===== config.mk =====
export PLATFORM = ihp-sg13g2
export DESIGN_NAME = gemm_pe_os
export DESIGN_NICKNAME = d
export VERILOG_FILES = /design/src/rtl/gemm_pe_os.sv
export SDC_FILE = /design/constraint.sdc
export NUM_CORES = 1
export LEC_CHECK = 0
export BUFFER_PORTS_ARGS = -buffer_cell sg13g2_buf_2
export CAP_MARGIN = 20
export CORE_MARGIN = 20
export CORE_UTILIZATION = 41
export DETAILED_ROUTE_END_ITERATION = 7
export PLACE_DENSITY = 0.67
export SLEW_MARGIN = 30
export SYNTH_ARGS = -nofsm -noshare
export SYNTH_HDL_FRONTEND = slang
export SYNTH_SLANG_ARGS = --single-unit

===== constraint.sdc =====
create_clock -name clk -period 5.2 [get_ports clk]
set_input_delay 0 -clock clk [delete_from_list [all_inputs] [get_ports clk]]
set_output_delay 0 -clock clk [all_outputs]
set_load 0.005 [all_outputs]

===== src/rtl/gemm_pe_os.sv =====
// gemm_pe_os -- output-stationary GEMM processing element.
//
// Forwards A east and B south through one register stage each, unconditionally.
// Multiply-accumulates matching A/B beats into a private accumulator. On the
// final K beat of a tile, the finished dot product moves into a result register.
// The accumulator can then start the next tile while the result drains through
// a column-wide load/shift chain.
//
// Ports
//   clk, reset                   clock, async active-high reset
//   a_in/a_valid_in/a_last_in    west operand stream (last = final K element)
//   b_in/b_valid_in              north operand stream
//   a_out/a_valid_out/a_last_out registered copies to east neighbour
//   b_out/b_valid_out            registered copies to south neighbour
//   drain_load, drain_shift      column-wide drain controls (load wins)
//   c_in/c_valid_in              drain word from north neighbour
//   c_out/c_valid_out            drain register
//   res_valid                    result register holds an unloaded result
//   ovf, err                     sticky flags, cleared by err_clr
module gemm_pe_os #(
  parameter int DATA_WIDTH = 8,
  parameter int ACC_WIDTH  = 32,
  parameter bit SATURATE   = 1'b1
) (
  input  logic                  clk,
  input  logic                  reset,
  input  logic [DATA_WIDTH-1:0] a_in,
  input  logic                  a_valid_in,
  input  logic                  a_last_in,
  input  logic [DATA_WIDTH-1:0] b_in,
  input  logic                  b_valid_in,
  output logic [DATA_WIDTH-1:0] a_out,
  output logic                  a_valid_out,
  output logic                  a_last_out,
  output logic [DATA_WIDTH-1:0] b_out,
  output logic                  b_valid_out,
  input  logic                  drain_load,
  input  logic                  drain_shift,
  input  logic [ACC_WIDTH-1:0]  c_in,
  input  logic                  c_valid_in,
  output logic [ACC_WIDTH-1:0]  c_out,
  output logic                  c_valid_out,
  output logic                  res_valid,
  output logic                  ovf,
  output logic                  err,
  input  logic                  err_clr
);

  localparam int PW = 2 * DATA_WIDTH;
  localparam logic [ACC_WIDTH-1:0] ACC_MAX = {1'b0, {(ACC_WIDTH-1){1'b1}}};
  localparam logic [ACC_WIDTH-1:0] ACC_MIN = {1'b1, {(ACC_WIDTH-1){1'b0}}};

  typedef enum logic {IDLE, ACC} state_t;

  state_t                 state_q;
  logic [ACC_WIDTH-1:0]   acc_q, res_q, c_q;
  logic                   res_valid_q, c_valid_q, ovf_q, err_q;
  logic [DATA_WIDTH-1:0]  a_q, b_q;
  logic                   a_valid_q, a_last_q, b_valid_q;

  logic                   mac, mism, last, overrun, res_wr;
  logic                   sum_ovf, ovf_set, err_set;
  logic signed [PW-1:0]   a_ext, b_ext, prod_full;
  logic [ACC_WIDTH-1:0]   prod, sum, acc_d;

  assign mac  = a_valid_in && b_valid_in;
  assign mism = a_valid_in ^ b_valid_in;
  assign last = mac && a_last_in;

  // Operands are widened before the multiply so the full signed product fits.
  assign a_ext     = PW'($signed(a_in));
  assign b_ext     = PW'($signed(b_in));
  assign prod_full = a_ext * b_ext;
  assign prod      = ACC_WIDTH'(prod_full);

  assign sum     = acc_q + prod;
  // Signed overflow: same-sign addends, result sign differs.
  assign sum_ovf = (acc_q[ACC_WIDTH-1] == prod[ACC_WIDTH-1]) &&
                   (sum[ACC_WIDTH-1] != acc_q[ACC_WIDTH-1]);

  // First beat of a tile loads the product; later beats add (with clamp/wrap).
  always_comb begin
    acc_d   = prod;
    ovf_set = 1'b0;
    if (state_q == ACC) begin
      acc_d = sum;
      if (sum_ovf) begin
        ovf_set = mac;
        if (SATURATE) acc_d = acc_q[ACC_WIDTH-1] ? ACC_MIN : ACC_MAX;
      end
    end
  end

  // A pending result that is being loaded this cycle frees the slot, so a
  // simultaneous last beat is not an overrun.
  assign overrun = last && res_valid_q && !drain_load;
  assign res_wr  = last && !overrun;
  assign err_set = mism || overrun;

  always_ff @(posedge clk or posedge reset) begin
    if (reset) begin
      state_q     <= IDLE;
      acc_q       <= '0;
      res_q       <= '0;
      res_valid_q <= 1'b0;
      c_q         <= '0;
      c_valid_q   <= 1'b0;
      ovf_q       <= 1'b0;
      err_q       <= 1'b0;
      a_q         <= '0;
      a_valid_q   <= 1'b0;
      a_last_q    <= 1'b0;
      b_q         <= '0;
      b_valid_q   <= 1'b0;
    end else begin
      a_q       <= a_in;
      a_valid_q <= a_valid_in;
      a_last_q  <= a_last_in;
      b_q       <= b_in;
      b_valid_q <= b_valid_in;

      if (mac) begin
        acc_q   <= acc_d;
        state_q <= a_last_in ? IDLE : ACC;
      end

      if (res_wr) res_q <= acc_d;

      if (drain_load) begin
        c_q       <= res_q;
        c_valid_q <= res_valid_q;
      end else if (drain_shift) begin
        c_q       <= c_in;
        c_valid_q <= c_valid_in;
      end

      if (res_wr)          res_valid_q <= 1'b1;
      else if (drain_load) res_valid_q <= 1'b0;

      // Set events win over a same-cycle clear.
      ovf_q <= ovf_set | (ovf_q & ~err_clr);
      err_q <= err_set | (err_q & ~err_clr);
    end
  end

  assign a_out       = a_q;
  assign a_valid_out = a_valid_q;
  assign a_last_out  = a_last_q;
  assign b_out       = b_q;
  assign b_valid_out = b_valid_q;
  assign c_out       = c_q;
  assign c_valid_out = c_valid_q;
  assign res_valid   = res_valid_q;
  assign ovf         = ovf_q;
  assign err         = err_q;

endmodule


===== ihp-sg13g2_excerpts/config.mk =====
# Excerpt of ihp-sg13g2/config.mk
# A value set with ?= is a default, which the design's own settings replace.
export DONT_USE_CELLS += \
sg13g2_lgcp_1 \
sg13g2_sighold \
sg13g2_slgcp_1 \
sg13g2_dfrbp_2
export MIN_ROUTING_LAYER    ?= Metal2
export MAX_ROUTING_LAYER    ?= Metal5

===== ihp-sg13g2_excerpts/tech.lef =====
# Excerpt of ihp-sg13g2/lef/sg13g2_tech.lef
LAYER Metal1
  TYPE ROUTING ;
  DIRECTION HORIZONTAL ;
  PITCH 0.42 ;
  WIDTH 0.16 ;
END Metal1
LAYER Metal2
  TYPE ROUTING ;
  DIRECTION VERTICAL ;
  PITCH 0.48 ;
  WIDTH 0.20 ;
END Metal2
LAYER Metal3
  TYPE ROUTING ;
  DIRECTION HORIZONTAL ;
  PITCH 0.42 ;
  WIDTH 0.20 ;
END Metal3
LAYER Metal4
  TYPE ROUTING ;
  DIRECTION VERTICAL ;
  PITCH 0.48 ;
  WIDTH 0.20 ;
END Metal4
LAYER Metal5
  TYPE ROUTING ;
  DIRECTION HORIZONTAL ;
  PITCH 0.42 ;
  WIDTH 0.20 ;
END Metal5
# Excerpt of ihp-sg13g2/lef/sg13g2_stdcell.lef
SITE CoreSite
  CLASS CORE ;
  SIZE 0.48 BY 3.78 ;
END CoreSite

===== ihp-sg13g2_excerpts/setRC.tcl =====
# Excerpt of ihp-sg13g2/setRC.tcl
# Resistance in kohm and capacitance in pF, per um of wire. Final timing uses extracted values instead.
set_layer_rc -layer Metal2 -resistance 2.53519E-03 -capacitance 1.69121E-04
set_layer_rc -layer Metal3 -resistance 1.54329E-03 -capacitance 1.82832E-04
set_layer_rc -layer Metal4 -resistance 6.31424E-04 -capacitance 1.66454E-04
set_layer_rc -layer Metal5 -resistance 6.84051E-04 -capacitance 8.57431E-05
set_wire_rc -signal -resistance 2.07259E-03 -capacitance 1.73072E-04
set_wire_rc -clock -resistance 2.48603E-03 -capacitance 1.44812E-04

===== ihp-sg13g2_excerpts/cells.lib =====
/* Parts of the Liberty data used for synthesis and timing (excerpt, values as in the source).
   Cells: for some kinds of gate, the type with the most total area after synthesis of the first
   run. It also covers part of the worst setup path after synthesis of the first run. Delay tables
   are given for some arcs of that path, cut to the rows and columns near its slews and loads. Of an
   arc's conditions, only those that set its delay on the path are kept. The other tables are
   samples, cut to their first index points. Other cells, attributes and tables are omitted. */
/* ihp-sg13g2/lib/sg13g2_stdcell_typ_1p20V_25C.lib */
library (sg13g2_stdcell_typ_1p20V_25C) {
  delay_model : table_lookup;
  capacitive_load_unit (1,pf);
  leakage_power_unit : "1pW";
  time_unit : "1ns";
  voltage_unit : "1V";
  nom_temperature : 25;
  nom_voltage : 1.2;
  operating_conditions (sg13g2_stdcell_typ_1p20V_25C) {
    process : 1;
    temperature : 25;
    voltage : 1.2;
  }
  power_lut_template (POWER_7x7ds1) {
    variable_1 : input_transition_time;
    variable_2 : total_output_net_capacitance;
  }
  lu_table_template (TIMING_DELAY_7x7ds1) {
    variable_1 : input_net_transition;
    variable_2 : total_output_net_capacitance;
  }
  power_lut_template (passive_POWER_7x1ds1) {
    variable_1 : input_transition_time;
  }
  cell (sg13g2_a221oi_1) {
    area : 14.5152;
    pin (Y) {
      direction : "output";
      function : "!((A1*A2)+(B1*B2)+C1)";
      max_capacitance : 0.3;
      timing () {
        related_pin : "B1";
        timing_sense : negative_unate;
        timing_type : combinational;
        when : "(A1 * !A2 * B2 * !C1)";
        cell_fall (TIMING_DELAY_7x7ds1) {
          index_1 ("0.0966, 0.174");
          index_2 ("0.001, 0.0234");
          values ( \
            "0.0772352, 0.182867", \
            "0.0973099, 0.22022" \
          );
        }
      }
    }
    pin (A1) {
      direction : "input";
      capacitance : 0.00296655;
    }
    pin (A2) {
      direction : "input";
      capacitance : 0.00300247;
    }
    pin (B1) {
      direction : "input";
      capacitance : 0.00292453;
    }
    pin (B2) {
      direction : "input";
      capacitance : 0.00302059;
    }
    pin (C1) {
      direction : "input";
      capacitance : 0.0028559;
    }
  }
  cell (sg13g2_buf_16) {
    area : 45.36;
    pin (X) {
      direction : "output";
      function : "A";
      max_capacitance : 4.8;
      timing () {
        related_pin : "A";
        timing_sense : positive_unate;
        timing_type : combinational;
        cell_fall (TIMING_DELAY_7x7ds1) {
          index_1 ("0.0186, 0.0966, 0.174");
          index_2 ("0.001, 0.3744");
          values ( \
            "0.0631229, 0.12956", \
            "0.100157, 0.167888", \
            "0.124746, 0.194519" \
          );
        }
      }
    }
    pin (A) {
      direction : "input";
      capacitance : 0.0170499;
    }
  }
  cell (sg13g2_dfrbpq_1) {
    area : 48.9888;
    cell_leakage_power : 510.516;
    pin (Q) {
      direction : "output";
      function : "IQ";
      max_capacitance : 0.3;
    }
    pin (CLK) {
      direction : "input";
      capacitance : 0.00276968;
      internal_power () {
        rise_power (passive_POWER_7x1ds1) {
          index_1 ("0.0186, 0.0966, 0.174");
          values ( \
            "0.0110468, 0.0106605, 0.0106869" \
          );
        }
      }
    }
    pin (D) {
      direction : "input";
      capacitance : 0.00141962;
    }
    pin (RESET_B) {
      direction : "input";
      capacitance : 0.00508666;
    }
    ff (IQ,IQN) {
      clear : "RESET_B'";
      clocked_on : "CLK";
      next_state : "D";
    }
  }
  cell (sg13g2_mux2_1) {
    area : 18.144;
    pin (X) {
      direction : "output";
      function : "(!S*A0)+(S*A1)";
      max_capacitance : 0.3;
      timing () {
        related_pin : "S";
        timing_sense : negative_unate;
        timing_type : combinational;
        when : "(A0 * !A1)";
        cell_fall (TIMING_DELAY_7x7ds1) {
          index_1 ("0.0966, 0.174, 0.3294");
          index_2 ("0.001, 0.0234");
          values ( \
            "0.171992, 0.237997", \
            "0.193266, 0.259153", \
            "0.223782, 0.289763" \
          );
        }
      }
    }
    pin (A0) {
      direction : "input";
      capacitance : 0.00278055;
    }
    pin (A1) {
      direction : "input";
      capacitance : 0.00288461;
    }
    pin (S) {
      direction : "input";
      capacitance : 0.00505031;
    }
  }
  cell (sg13g2_nand4_1) {
    area : 10.8864;
    pin (Y) {
      direction : "output";
      function : "!(A*B*C*D)";
      max_capacitance : 0.3;
      timing () {
        related_pin : "A";
        timing_sense : negative_unate;
        timing_type : combinational;
        cell_fall (TIMING_DELAY_7x7ds1) {
          index_1 ("0.0186, 0.0966, 0.174");
          index_2 ("0.001, 0.0234");
          values ( \
            "0.0571422, 0.23621", \
            "0.0832838, 0.269501", \
            "0.101703, 0.302745" \
          );
        }
      }
    }
    pin (A) {
      direction : "input";
      capacitance : 0.00287103;
    }
    pin (B) {
      direction : "input";
      capacitance : 0.00301034;
    }
    pin (C) {
      direction : "input";
      capacitance : 0.00302907;
    }
    pin (D) {
      direction : "input";
      capacitance : 0.00299934;
    }
  }
  cell (sg13g2_o21ai_1) {
    area : 9.072;
    cell_leakage_power : 126.64;
    pin (Y) {
      direction : "output";
      function : "!((A1+A2)*B1)";
      max_capacitance : 0.3;
      timing () {
        related_pin : "A2";
        timing_sense : negative_unate;
        timing_type : combinational;
        cell_rise (TIMING_DELAY_7x7ds1) {
          index_1 ("0.0966, 0.174, 0.3294");
          index_2 ("0.001, 0.0234");
          values ( \
            "0.0878974, 0.251992", \
            "0.108542, 0.286795", \
            "0.138326, 0.351492" \
          );
        }
      }
      internal_power () {
        related_pin : "B1";
        rise_power (POWER_7x7ds1) {
          index_1 ("0.0186, 0.0966");
          index_2 ("0.001, 0.0234, 0.039");
          values ( \
            "0.00172614, 0.00224959, 0.00224182", \
            "0.00156982, 0.00200902, 0.00204874" \
          );
        }
      }
    }
    pin (A1) {
      direction : "input";
      capacitance : 0.00337155;
    }
    pin (A2) {
      direction : "input";
      capacitance : 0.0033406;
    }
    pin (B1) {
      direction : "input";
      capacitance : 0.00320963;
    }
  }
  cell (sg13g2_or2_1) {
    area : 9.072;
    pin (X) {
      direction : "output";
      function : "(A+B)";
      max_capacitance : 0.3;
      timing () {
        related_pin : "A";
        timing_sense : positive_unate;
        timing_type : combinational;
        cell_fall (TIMING_DELAY_7x7ds1) {
          index_1 ("0.0186, 0.0966");
          index_2 ("0.001, 0.0234");
          values ( \
            "0.0927283, 0.157376", \
            "0.122088, 0.187558" \
          );
        }
      }
    }
    pin (A) {
      direction : "input";
      capacitance : 0.00246875;
    }
    pin (B) {
      direction : "input";
      capacitance : 0.00229712;
    }
  }
  cell (sg13g2_xnor2_1) {
    area : 14.5152;
    cell_leakage_power : 194.767;
    pin (Y) {
      direction : "output";
      function : "!(A^B)";
      max_capacitance : 0.3;
      timing () {
        related_pin : "B";
        timing_sense : positive_unate;
        timing_type : combinational;
        when : "A";
        cell_fall (TIMING_DELAY_7x7ds1) {
          index_1 ("0.0186, 0.0966");
          index_2 ("0.001, 0.0234");
          values ( \
            "0.0719399, 0.16319", \
            "0.103958, 0.197621" \
          );
        }
      }
    }
    pin (A) {
      direction : "input";
      capacitance : 0.00562179;
    }
    pin (B) {
      direction : "input";
      capacitance : 0.00508831;
    }
  }
}

# Word-level counts from Yosys, hierarchy flattened
# Cells that the tools add are included.
dict set report word_totals {
  ff_bits 120
  latch_bits 0
  ram_bits 0
  rom_bits 0
  n_memories 0
}
dict set report classes {
  add_sub_neg 1
  multipliers 1
  div_mod_pow 0
  n_lt_le_gt_ge 0
  eq_ne 2
  shift 0
  muxes 12
  bitwise_logic 6
  reduce_logical 11
}
# cell n
set op_table {}
lappend op_table {{2-to-1 mux 32 bit} 5}
lappend op_table {{adder 32 bit} 1}
lappend op_table {{multiplier 8 x 8 -> 16 bit} 1}
lappend op_table {{2-to-1 mux 1 bit} 7}
lappend op_table {{logical AND 1 bit} 6}
lappend op_table {{nonzero test 2 bit} 2}
lappend op_table {{bitwise AND 1 bit} 2}
lappend op_table {{logical NOT 1 bit} 2}
lappend op_table {{bitwise OR 1 bit} 2}
lappend op_table {{== test 1 bit} 1}
lappend op_table {{logical OR 1 bit} 1}
lappend op_table {{!= test 1 bit} 1}
lappend op_table {{inverter 1 bit} 1}
lappend op_table {{XOR 1 bit} 1}

# Logic depth before layout (Yosys ltp)
# Gate-level depths: netlist of the first run.
dict set report depth {
  depth_word 7
  depth_mapped 33
  mapped_depth_nobuf 21
}

# Worst setup path before layout of the first run
# OpenSTA, ideal clock, no wires.
dict set report synth_path {
  kind {input -> register}
  startpoint {in b_in[6]}
  endpoint {reg res_q[11]}
  setup_ns 0.119
  arrival_time_ns 3.243
  path_slack_ns 1.837
  stages 28
  path_cell_list {buf_2 buf_4 nand4_1 o21ai_1 buf_2 xnor2_1 mux2_1 a221oi_1 xnor2_1 xor2_1 nor3_1 or3_1 buf_1 or2_1 buf_4 mux2_1 xnor2_1 a221oi_1 a221oi_1 o21ai_1 buf_2 o21ai_1 or2_1 buf_8 buf_16 o21ai_1 a221oi_1 a21o_1}
}
dict set report synth_between {
  elab_chain_cells 6
  elab_cells_between_ends 7
}
# item line_no
set synth_rtl {}
lappend synth_rtl {{start, declared} 30} ;# input logic [DATA_WIDTH-1:0] b_in,
lappend synth_rtl {{multiplier 8 x 8 -> 16 bit (*)} 73} ;# assign prod_full = a_ext * b_ext;
lappend synth_rtl {{adder 32 bit} 76} ;# assign sum = acc_q + prod;
lappend synth_rtl {{!= test 1 bit} 79} ;# (sum[ACC_WIDTH-1] != acc_q[ACC_WIDTH-1]);
lappend synth_rtl {{logical AND 1 bit} 78} ;# assign sum_ovf = (acc_q[ACC_WIDTH-1] == prod[ACC_WIDTH-1]) &&
lappend synth_rtl {{2-to-1 mux 32 bit} 87} ;# if (sum_ovf) begin
lappend synth_rtl {{2-to-1 mux 32 bit (*)} 85} ;# if (state_q == ACC) begin
lappend synth_rtl {{end signal, assigned} 104} ;# res_q <= '0;
lappend synth_rtl {{end signal, assigned} 127} ;# if (res_wr) res_q <= acc_d;
lappend synth_rtl {{end, declared} 56} ;# logic [ACC_WIDTH-1:0] acc_q, res_q, c_q;
# Every way passes the cells marked *; elsewhere a longest branch is shown, timed or not.
# A chain may end at the register's enable or synchronous reset.

# Worst setup path after layout of the first run
dict set report layout_path {
  startpoint {in b_in[5]}
  endpoint {reg res_q[8]}
}
# Same word-level chain as after synthesis.

# The excerpt's cells in the synthesized netlist of the first run
# cell_type n area_um2
set synth_cell_usage {}
lappend synth_cell_usage {dfrbpq_1 120 5878.7}
lappend synth_cell_usage {o21ai_1 172 1560.4}
lappend synth_cell_usage {xnor2_1 97 1408.0}
lappend synth_cell_usage {mux2_1 40 725.8}
lappend synth_cell_usage {a221oi_1 35 508.0}
lappend synth_cell_usage {or2_1 32 290.3}
lappend synth_cell_usage {nand4_1 24 261.3}
lappend synth_cell_usage {buf_16 2 90.7}
lappend synth_cell_usage {{other types (29)} 1063 9798.2}
lappend synth_cell_usage {{all cells} 1585 20521.3}

# Worst setup path after synthesis of the first run, arc by arc
# OpenSTA, ideal clock, no wires.
dict set report synth_launch {
  kind {input -> register}
  port_arrival_ns 0.0000
}
# cell_type pins edges in_slew_ns load_pF arc_delay_ns
set synth_path_arcs {}
lappend synth_path_arcs {buf_2 {A -> X} {rise -> rise} 0.0000 0.0157 0.0696}
lappend synth_path_arcs {buf_4 {A -> X} {rise -> rise} 0.0429 0.0328 0.1099}
lappend synth_path_arcs {nand4_1 {A -> Y} {rise -> fall} 0.0500 0.0031 0.0849}
lappend synth_path_arcs {o21ai_1 {B1 -> Y} {fall -> rise} 0.0773 0.0027 0.0510}
lappend synth_path_arcs {buf_2 {A -> X} {rise -> rise} 0.0696 0.0179 0.1067}
lappend synth_path_arcs {xnor2_1 {A -> Y} {rise -> rise} 0.0495 0.0163 0.1568}
lappend synth_path_arcs {mux2_1 {S -> X} {rise -> fall} 0.1668 0.0030 0.1970}
lappend synth_path_arcs {a221oi_1 {A2 -> Y} {fall -> rise} 0.0361 0.0086 0.1930}
lappend synth_path_arcs {xnor2_1 {B -> Y} {rise -> rise} 0.1790 0.0103 0.1599}
lappend synth_path_arcs {xor2_1 {B -> X} {rise -> rise} 0.1361 0.0142 0.1942}
lappend synth_path_arcs {nor3_1 {B -> Y} {rise -> fall} 0.1458 0.0026 0.0713}
lappend synth_path_arcs {or3_1 {A -> X} {fall -> fall} 0.0447 0.0022 0.1462}
lappend synth_path_arcs {{[... 4 more ...]} - - - - -}
lappend synth_path_arcs {xnor2_1 {B -> Y} {fall -> fall} 0.0426 0.0145 0.1373}
lappend synth_path_arcs {a221oi_1 {A2 -> Y} {fall -> rise} 0.1091 0.0062 0.1985}
lappend synth_path_arcs {a221oi_1 {A2 -> Y} {rise -> fall} 0.1478 0.0092 0.1443}
lappend synth_path_arcs {o21ai_1 {A2 -> Y} {fall -> rise} 0.1113 0.0027 0.1042}
lappend synth_path_arcs {buf_2 {A -> X} {rise -> rise} 0.0769 0.0178 0.1102}
lappend synth_path_arcs {o21ai_1 {B1 -> Y} {rise -> fall} 0.0496 0.0089 0.0748}
lappend synth_path_arcs {or2_1 {A -> X} {fall -> fall} 0.0805 0.0084 0.1377}
lappend synth_path_arcs {buf_8 {A -> X} {fall -> fall} 0.0442 0.0374 0.0882}
lappend synth_path_arcs {buf_16 {A -> X} {fall -> fall} 0.0303 0.0323 0.0742}
lappend synth_path_arcs {o21ai_1 {B1 -> Y} {fall -> rise} 0.0224 0.0059 0.0444}
lappend synth_path_arcs {a221oi_1 {B1 -> Y} {rise -> fall} 0.1003 0.0026 0.0856}
lappend synth_path_arcs {a21o_1 {B1 -> X} {fall -> fall} 0.0840 0.0014 0.1186}
dict set report synth_capture {
  arrival_time_ns 3.2434
  required_time_ns 5.0808
  path_slack_ns 1.8375
}

==> results of run 1 <==
[per-stage QoR]
step / std cells / utilization
after floorplan: 1585 / -
after global placement: 1648 / 0.422
after detailed placement: 1648 / 0.422
after CTS: 1766 / 0.474
after global routing: 1766 / 0.474
final: 1766 / 0.474
[final timing paths]
check / cells after the start / startpoint / end / slack (ns)
worst max-delay path: 26 / b_in[5] / res_q[8]$_DFFE_PP0P_ / 0.61
max in group asynchronous: 7 / reset / res_q[19]$_DFFE_PP0P_ / 4.15
min in group clk: 4 / drain_shift / c_out[18]$_DFFE_PP0P_ / 0.05
worst min-delay path: 2 / reset / b_out[6]$_DFF_PP0_ / 0.02
worst max register to register: 23 / acc_q[0]$_DFFE_PP0P_ / res_q[8]$_DFFE_PP0P_ / 1.11
worst min register to register: 2 / res_q[21]$_DFFE_PP0P_ / c_out[21]$_DFFE_PP0P_ / 0.29
[layout by cell type (no fill, tap or decap), types with 10 or more instances in the layout]
cell	netlist	routed
nand4_1	24	24
buf_1	105	128
nor4_1	14	14
or2_1	32	32
buf_16	2	16
o21ai_1	172	172
nand2_1	190	190
mux2_1	40	40
buf_8	16	33
and4_1	10	10
buf_2	34	114
inv_1	47	55
xnor2_1	97	97
and3_1	14	14
a22oi_1	36	36
nor2_1	104	104
xor2_1	39	39
nand3_1	47	47
and2_1	45	45
nor2b_1	52	52
a21oi_1	133	133
nor3_1	38	38
a221oi_1	35	35
dlygate4sd3_1	0	61
dfrbpq_1	120	120
nand2b_1	42	42
a21o_1	34	34
[critical path: stages]
cell and delay (ns):
dlygate4sd3_1 0.34, buf_2 0.09, buf_1 0.17, buf_2 0.17, buf_1 0.16, nand2_1 0.09, xnor2_1 0.12, xnor2_1 0.13
xnor2_1 0.23, xor2_1 0.17, xnor2_1 0.12, a221oi_1 0.43, a22oi_1 0.22, nor4_1 0.32, a21oi_1 0.13, xnor2_1 0.25
a221oi_1 0.16, a221oi_1 0.27, o21ai_1 0.23, o21ai_1 0.12, or2_1 0.20, buf_2 0.16, buf_1 0.19, o21ai_1 0.08
a22oi_1 0.15, mux2_1 0.12
[timing repair]
item / in CTS / in global routing
endpoints found under the hold margin: 58 / 0
setup buffers: 0 / 0
hold buffers: 61 / 0
[logic make-up after synthesis]
family          count (synthesis)  share of synthesized area
mux                            40                     0.0354
compound gates                413                      0.202
simple gates                  649                      0.277
buf+inv                       227                      0.103
flops                         120                      0.286
xor+xnor                      136                     0.0962
[power by group through the flow]
stage                     Clock, W  Combinational [W]  Sequential [W]
final                      0.00129            0.00225         0.00181
after global routing       0.00136            0.00252         0.00184
after CTS                  0.00131            0.00223         0.00181
after detailed placement         0            0.00219         0.00181
after global placement           0            0.00214         0.00181
after floorplan                  0            0.00190         0.00172
[routing by layer]
metal | vias up | share of wire | global-route usage
Metal1 | 5833 | - | -
Metal2 | 5166 | 0.51 | 0.196
Metal3 | 242 | 0.45 | 0.128
Metal4 | 0 | 0.036 | 0.000437
Metal5 | - | 0 | 0
[flip-flops by register name, summed over array words and instances, names as in the netlist]
register and cells:
a_last_out 1, a_out 8, a_valid_out 1, acc_q 32
b_out 8, b_valid_out 1, c_out 32, c_valid_out 1
err 1, ovf 1, res_q 32, res_valid 1
state_q 1
[cell type report]
type                    count  area share
repair buffers            303       0.128
clock inverters             8     0.00188
inverters                  48      0.0114
clock buffers              49      0.0649
flip-flops and latches    120       0.254
multi-input cells        1238       0.540
==> flow_summary.yaml, run 1 <==
run_status:
  outcome: "finished, violations left"
  violations: "fanout limit"
place:
  dpl_worst_slack_ns: 0.617
  place_area_mm2: 0.0206
  numPortBuffers: 111
  dp_hpwl_um: 32800
  place.gp.congestion: 0.499
global_route:
  grt_first_pass_wirelength_um: 67700
  grt_pass1_vias: 11000
  track_usage: 0.0794
  grt_overflow_total: 0
  grt_max_degree: 17
  antenna_found_initial: 0
detailed_routing:
  drt-metal2-wl_um: 21600
  totalWireLength_um: 42200
  firstDrtPassIters: 4
  drtIter0Drc: 591
  drc: 0
  antenna_left: 0
  metal4_wirelength_um: 1500
  via_per_inst: 6.37
  vias: 11200
  wl_metal3_um: 19100
  wl_per_cell_um: 23.9
timing:
  finalSetupViolations: 0
  slew_violations: 0
  post-route-period-util: 0.883
  hold_viol: 0
  max_slew_margin: 0.795
  hold_ws_ns: 0.0183
  tns_ns: 0
  skew_ns: 0.0110
  worst_pin_slew_ns: 0.514
  period_minus_slack_ns: 4.59
  fmax_mhz: 218
  setup_slack_ns: 0.609
  rsz0062_at_grt: "no"
  drv_fanout: 1
power_and_ir_drop:
  cellInternalPower_w: 0.00352
  p_sw_frac: 0.342
  p_per_area_mw_per_mm2: 231
  combPwrFrac: 0.420
  ir_drop_v: 0.00549
  p_leak_nw: 1750
  seqPwrFrac: 0.338
  clock_power_share: 0.242
  power_w: 0.00536
  switchingPower_w: 0.00183
final_layout:
  stdcell_area_mm2: 0.0232
  drive_gt1_frac: 0.101
  num_antenna_cells: 0
  seq_area_mm2: 0.00588
  fillers: 2934
  multi_input_comb_area_mm2: 0.0125
  areaGrowthSynthToFinish_pct: 12.9
  nets: 1817
setup_path:
  worstPathMaxFanout: 8
  crit_type: "input port to flop"
  worstSetupStartpointType: "input port"
  required_ns: 5.45
  crit_arrival_ns: 4.84
  worst_setup_path_end_kind: "flop"
clocking:
  cts.sinks: 120
  cts_tree: "built"
  clk_pin_slew_ns: 0.03
  ctsResizeCount: 0
  clkLatencyLatePin_ns: 0.37
  clk_path_buf_depth: 3
  numCtsBuffers: 49
  clockRootBuffer: "buf_8"
  cts-htree-levels: 5
yosys:
  ys_seq_area_frac: 0.286
  ys_warn_count: 1
  synth_area_mm2: 0.0205
  synth_cells: 1585
  yosysTopAreaCellShare: 0.286
  synth.most_common_cell: "nand2_1"
  synth.avg_cell_area_um2: 12.9
  yosysTopAreaCell: "dfrbpq_1"
  synth_nets: 1642
  ys.flop_type: "dfrbpq_1"
  ys_ff_latch: 120
  yosys.cell_types.count: 37
  synthTopCellsByCount: "nand2_1 (190), o21ai_1 (172), a21oi_1 (133)"
  synth.area.top_cells: "dfrbpq_1 (29%), o21ai_1 (7.6%), xnor2_1 (6.9%)"
floorplan:
  num_io_pins: 112
  core_area_mm2: 0.0489
  n_tap_cell: 0
  die_y_um: 264
  rows: 58
  dieWidth_um: 264
  die-area_mm2: 0.0696
  start_util: 0.419
worst_hold_path:
  min_path_type: "input port to async pin"
run:
  max_cap_viol_count: 0
No activity file was read; power rests on OpenSTA's default activity.
==> run 2, diff against run 1 <==
--- a/config.mk
+++ b/config.mk
@@ -5,12 +5,13 @@
 export SDC_FILE = /design/constraint.sdc
 export NUM_CORES = 1
 export LEC_CHECK = 0
+export ABC_AREA = 1
 export BUFFER_PORTS_ARGS = -buffer_cell sg13g2_buf_2
 export CAP_MARGIN = 20
 export CORE_MARGIN = 20
 export CORE_UTILIZATION = 41
 export DETAILED_ROUTE_END_ITERATION = 7
-export PLACE_DENSITY = 0.67
+export PLACE_DENSITY = 0.68
 export SLEW_MARGIN = 30
 export SYNTH_ARGS = -nofsm -noshare
 export SYNTH_HDL_FRONTEND = slang
==> run 2 against run 1 <==
  * The run still ends with fanout limit unresolved
  * Non-clock buffer count is 36 lower
  * Largest power group unchanged
  * Clock skew is 0.015 ns higher
  * Critical path type unchanged
  * Via count shrank 21%
  * Clock power hardly changed
  * Flip-flop and latch count stayed put
  * Core utilization rose by 2.7 points
  * Sequential power about the same
==> flow_summary.yaml, run 2 <==
final_layout:
  final_cell_mix: "nand2_1 (306), nand3_1 (165), nor2_1 (135)"
  num_antenna_cells: 0
  areaGrowthSynthToFinish_pct: 19.7
  seq_area_mm2: 0.00588
  stdcell_area_mm2: 0.0204
  mostFrequentLayoutCell: "nand2_1"
  nets: 1651
  drive_gt1_frac: 0.157
  multi_input_comb_area_mm2: 0.00968
  final_util: 0.501
  fillers: 2418
timing:
  skew_ns: 0.0257
  period_minus_slack_ns: 4.63
  slew_violations: 0
  drv_fanout: 1
  max_slew_margin: 0.896
  hold_viol: 0
  rsz0062_at_grt: "no"
  hold_ws_ns: 0.0696
  tns_ns: 0
  finalSetupViolations: 0
  worst_pin_slew_ns: 0.261
  post-route-period-util: 0.890
  fmax_mhz: 216
power_and_ir_drop:
  power_w: 0.00606
  ir_drop_v: 0.0201
  p_per_area_mw_per_mm2: 297
  p_leak_nw: 1400
floorplan:
  n_tap_cell: 0
  rows: 53
  core_area_mm2: 0.0408
  start_util: 0.419
  die-area_mm2: 0.0595
  die_y_um: 244
  dieWidth_um: 244
  num_io_pins: 112
clocking:
  ctsResizeCount: 0
  clk_path_buf_depth: 3
  numCtsBuffers: 49
  cts_tree: "built"
  post-cts-setup-buffer-count: 0
  clockRootBuffer: "buf_8"
  clkLatencyLatePin_ns: 0.38
  cts.sinks: 120
  cts-htree-levels: 5
  postCtsHoldBufs: 61
  clk_pin_slew_ns: 0.02
yosys:
  synth_area_mm2: 0.0171
  synth_cells: 1341
  yosysTopAreaCell: "dfrbpq_1"
  yosysTopAreaCellShare: 0.344
  ys_seq_area_frac: 0.344
  ys.flop_type: "dfrbpq_1"
  synth.most_common_cell: "nand2_1"
  synthTopCellsByCount: "nand2_1 (306), nand3_1 (165), nor2_1 (135)"
  synth_nets: 1398
  ys_warn_count: 1
  ys_ff_latch: 120
  yosys.cell_types.count: 30
  synth.area.top_cells: "dfrbpq_1 (34%), nand2_1 (13%), xnor2_1 (9.2%)"
  synth.avg_cell_area_um2: 12.7
detailed_routing:
  metal4_wirelength_um: 447
  totalWireLength_um: 33200
  drt-metal2-wl_um: 16700
  vias: 8876
  drc: 0
  antenna_left: 0
  firstDrtPassIters: 4
  wl_metal3_um: 16100
  wl_per_cell_um: 20.7
  drtIter0Drc: 312
  via_per_inst: 5.55
setup_path:
  crit_path_frequent_cell: "nand2_2"
  cpMaxStageDelayCell: "dlygate4sd3_1"
  worstPathMaxFanout: 8
  crit_type: "input port to flop"
  crit_arrival_ns: 4.88
  worst_setup_path_end_kind: "flop"
  worstSetupStartpointType: "input port"
  required_ns: 5.45
  max_stage_delay_ns: 0.34
global_route:
  antenna_found_initial: 0
  grt_max_degree: 17
  grt_first_pass_wirelength_um: 54100
  grt_overflow_total: 0
  track_usage: 0.0747
  grt_pass1_vias: 9079
worst_hold_path:
  min_path_type: "input port to flop"
place:
  place.gp.congestion: 0.488
  place_area_mm2: 0.0179
  dp_hpwl_um: 25100
  numPortBuffers: 111
run:
  max_cap_viol_count: 0
run_status:
  outcome: "finished, violations left"
  violations: "fanout limit"
[run 2: cell types whose count changed after synthesis, sizes merged, moves of 30 or more]
cell / before / now
nand2: 195 / 383
o21ai: 172 / 35
nand3: 47 / 165
buf: 179 / 65
a21oi: 136 / 44
inv: 48 / 111
mux2: 40 / 0
and2: 45 / 8
a221oi: 35 / 0
a22oi: 36 / 6
nor2: 107 / 137
nor2b: 53 / 23
[run 2: final timing paths]
path / slack [ns] / from / to / depth (start not counted)
max in group asynchronous: 3.70 / reset / acc_q[1]$_DFFE_PP0P_ / 8
hold / removal: 0.07 / drain_load / c_out[7]$_DFFE_PP0P_ / 4
hold reg to reg: 0.29 / acc_q[4]$_DFFE_PP0P_ / acc_q[4]$_DFFE_PP0P_ / 2
setup / recovery: 0.57 / a_in[2] / acc_q[20]$_DFFE_PP0P_ / 42
min in group asynchronous: 0.26 / reset / a_out[7]$_DFF_PP0_ / 3
setup reg to reg: 1.22 / acc_q[1]$_DFFE_PP0P_ / acc_q[20]$_DFFE_PP0P_ / 44
[run 2: cell type report]
cell class	count	area share
Multi-Input combinational cell	1045	0.474
Clock buffer	49	0.0736
Timing Repair Buffer	267	0.132
Sequential cell	120	0.288
Inverter	111	0.0304
Clock inverter	8	0.00213
[run 2: cell families (layout without fill, tap and decap cells)]
| kind of cell | after synthesis | count (layout) | share of synthesized area |
|---|---|---|---|
| buffers and inverters | 176 | 435 | 0.0881 |
| xor gates and xnor gates | 145 | 145 | 0.123 |
| AOI/OAI and AO/OA | 90 | 90 | 0.0505 |
| and+or+nand+nor | 810 | 810 | 0.394 |
| DFF | 120 | 120 | 0.344 |
[run 2: worst max-delay path: cells and delay by family]
| kind | cells | cell delay, ns |
|---|---|---|
| buffers and inverters | 7 | 1.47 |
| XOR/XNOR | 9 | 1.39 |
| AND/OR/NAND/NOR | 26 | 2.01 |
[run 2: power breakdown]
group / total [W] / switching [W] / internal [W]
clock: 0.00130 / 0.000381 / 0.000915
sequential: 0.00180 / 0.000134 / 0.00167
combinational: 0.00296 / 0.00171 / 0.00125
total: 0.00606 / 0.00223 / 0.00383
[run 2: through the flow]
step                setup slack (ns)  cells
global placement               0.711   1482
floorplan                       1.71   1341
finish                         0.574   1600
global route                 0.00875   1600
detailed placement             0.563   1482
CTS                            0.579   1600
[run 2: layer usage]
layer,vias up,part of all wire,global-route usage
Metal2,3946,0.50,0.174
Metal4,0,0.013,0.000296
Metal3,82,0.48,0.129
Metal5,-,0,0
Metal1,4848,-,-
==> run 3, diff against run 2 <==
--- a/config.mk
+++ b/config.mk
@@ -8,6 +8,7 @@
 export ABC_AREA = 1
 export BUFFER_PORTS_ARGS = -buffer_cell sg13g2_buf_2
 export CAP_MARGIN = 20
+export CORE_ASPECT_RATIO = 1.4
 export CORE_MARGIN = 20
 export CORE_UTILIZATION = 41
 export DETAILED_ROUTE_END_ITERATION = 7
==> run 3 against run 2 <==
  * First-iteration DRC count is 27% higher
  * Clock skew is 0.018 ns lower
  * Largest cell class unchanged
  * Highest routed layer unchanged
  * Maximum frequency is 0.34% higher
  * Critical path depth is 2 higher
  * Total power is 0.25% higher
  * The run still ends with fanout limit unresolved
  * Combinational power hardly changed
  * Sequential power hardly changed
==> flow_summary.yaml, run 3 (synthesis gave the netlist of run 2 again) <==
clocking:
  clkLatencyLatePin_ns: 0.37
  cts_tree: "built"
  clockRootBuffer: "buf_8"
  clk_path_buf_depth: 3
  cts.sinks: 120
  cts-htree-levels: 5
  numCtsBuffers: 49
  clk_pin_slew_ns: 0.03
final_layout:
  areaGrowthSynthToFinish_pct: 19.8
  num_antenna_cells: 0
  nets: 1652
  stdcell_area_mm2: 0.0205
  final_cell_mix: "nand2_1 (306), nand3_1 (165), nor2_1 (135)"
  drive_gt1_frac: 0.158
  mostFrequentLayoutCell: "nand2_1"
timing:
  finalSetupViolations: 0
  hold_viol: 0
  max_slew_margin: 0.893
  drv_fanout: 1
  skew_ns: 0.00798
  rsz0062_at_grt: "no"
  hold_ws_ns: 0.0995
  post-route-period-util: 0.886
  fmax_mhz: 217
  tns_ns: 0
  worst_pin_slew_ns: 0.269
  slew_violations: 0
  period_minus_slack_ns: 4.61
detailed_routing:
  totalWireLength_um: 33500
  vias: 9001
  firstDrtPassIters: 4
  metal4_wirelength_um: 1020
  drc: 0
  via_per_inst: 5.62
  antenna_left: 0
  wl_metal3_um: 14500
  drt-metal2-wl_um: 18000
  drtIter0Drc: 397
  wl_per_cell_um: 20.9
  highest_layer: "Metal4"
setup_path:
  rr_worst_depth: 45
  r2r-end: "acc_q[10]$_DFFE_PP0P_"
  reg2reg_slack_ns: 1.19
  crit_path_frequent_cell: "nand2_2"
  required_ns: 5.44
  r2r_start: "acc_q[1]$_DFFE_PP0P_"
  crit_arrival_ns: 4.85
  cpMaxStageDelayCell: "dlygate4sd3_1"
  worstPathMaxFanout: 8
  worst_setup_path_end_kind: "flop"
  worstSetupStartpointType: "input port"
  crit_path_end: "acc_q[10]$_DFFE_PP0P_"
  crit_start: "a_in[2]"
  max_stage_delay_ns: 0.34
  crit_type: "input port to flop"
place:
  place.gp.congestion: 0.525
  numPortBuffers: 111
  dp_hpwl_um: 25700
  place_area_mm2: 0.0179
floorplan:
  start_util: 0.417
  die-area_mm2: 0.0598
  rows: 63
  num_io_pins: 112
  n_tap_cell: 0
  core_area_mm2: 0.0409
  die_y_um: 281
  dieWidth_um: 212
global_route:
  grt_first_pass_wirelength_um: 54100
  antenna_found_initial: 0
  grt_overflow_total: 0
  grt_pass1_vias: 9138
  grt_max_degree: 17
  track_usage: 0.0747
power_and_ir_drop:
  ir_drop_v: 0.0169
  p_leak_nw: 1410
  p_per_area_mw_per_mm2: 297
run_status:
  outcome: "finished, violations left"
  violations: "fanout limit"
worst_hold_path:
  min_path_type: "input port to flop"
run:
  max_cap_viol_count: 0
==> run 3: what timing repair did <==
item	CTS	global route
hold buffers	63	0
endpoints found under the setup margin	0	14
hold endpoints to repair	57	0
gates resized for setup	0	2
setup buffers	0	0
==> run 3: worst min-delay path by stage <==
| stage | slack, ns | endpoint | start | cells after the start |
|---|---|---|---|---|
| 3_5_place_dp | 0.1 | a_out[6]$_DFF_PP0_ | a_in[6] | 1 |
| 4_1_cts | 0.07 | b_out[2]$_DFF_PP0_ | b_in[2] | 2 |
| 6_report | 0.1 | b_out[2]$_DFF_PP0_ | b_in[2] | 2 |
| 3_3_place_gp | 0.1 | a_out[6]$_DFF_PP0_ | a_in[6] | 1 |
| 2_1_floorplan | 0.03 | a_last_out$_DFF_PP0_ | a_last_in | 0 |
| 5_1_grt | 0.06 | b_out[2]$_DFF_PP0_ | b_in[2] | 2 |
==> run 3: critical path, delay by kind of cell <==
kind	cells	cell delay (ns)
simple gates	24	1.69
buf+inv	11	1.82
xor+xnor	9	1.32
==> run 3: area by class of cell <==
class	count	area [µm²]
Fill cell	2420	20500
Multi-Input combinational cell	1045	9680
Sequential cell	120	5880
Timing Repair Buffer	268	2720
Clock buffer	49	1500
Inverter	111	621
Clock inverter	8	43.5
==> run 3: per-layer routing <==
| metal | up-vias | global-route usage |
|---|---|---|
| Metal5 | - | 0 |
| Metal1 | 4861 | - |
| Metal2 | 3965 | 0.192 |
| Metal3 | 175 | 0.115 |
| Metal4 | 0 | 0.000146 |
==> run 3: power by group <==
group	total, W	switching, W	internal [W]
clock	0.00129	0.000373	0.000915
sequential	0.00180	0.000130	0.00167
combinational	0.00299	0.00174	0.00125
==> run 3: metrics by stage <==
stage / util / cells / worst slack (ns) / total power (W)
2_1_floorplan: - / 1341 / 1.71 / 0.00425
3_3_place_gp: 0.437 / 1481 / 0.643 / 0.00468
3_5_place_dp: 0.437 / 1481 / 0.550 / 0.00472
4_1_cts: 0.500 / 1601 / 0.515 / 0.00608
5_1_grt: 0.500 / 1601 / 0.0147 / 0.00652
6_report: 0.500 / 1601 / 0.590 / 0.00608
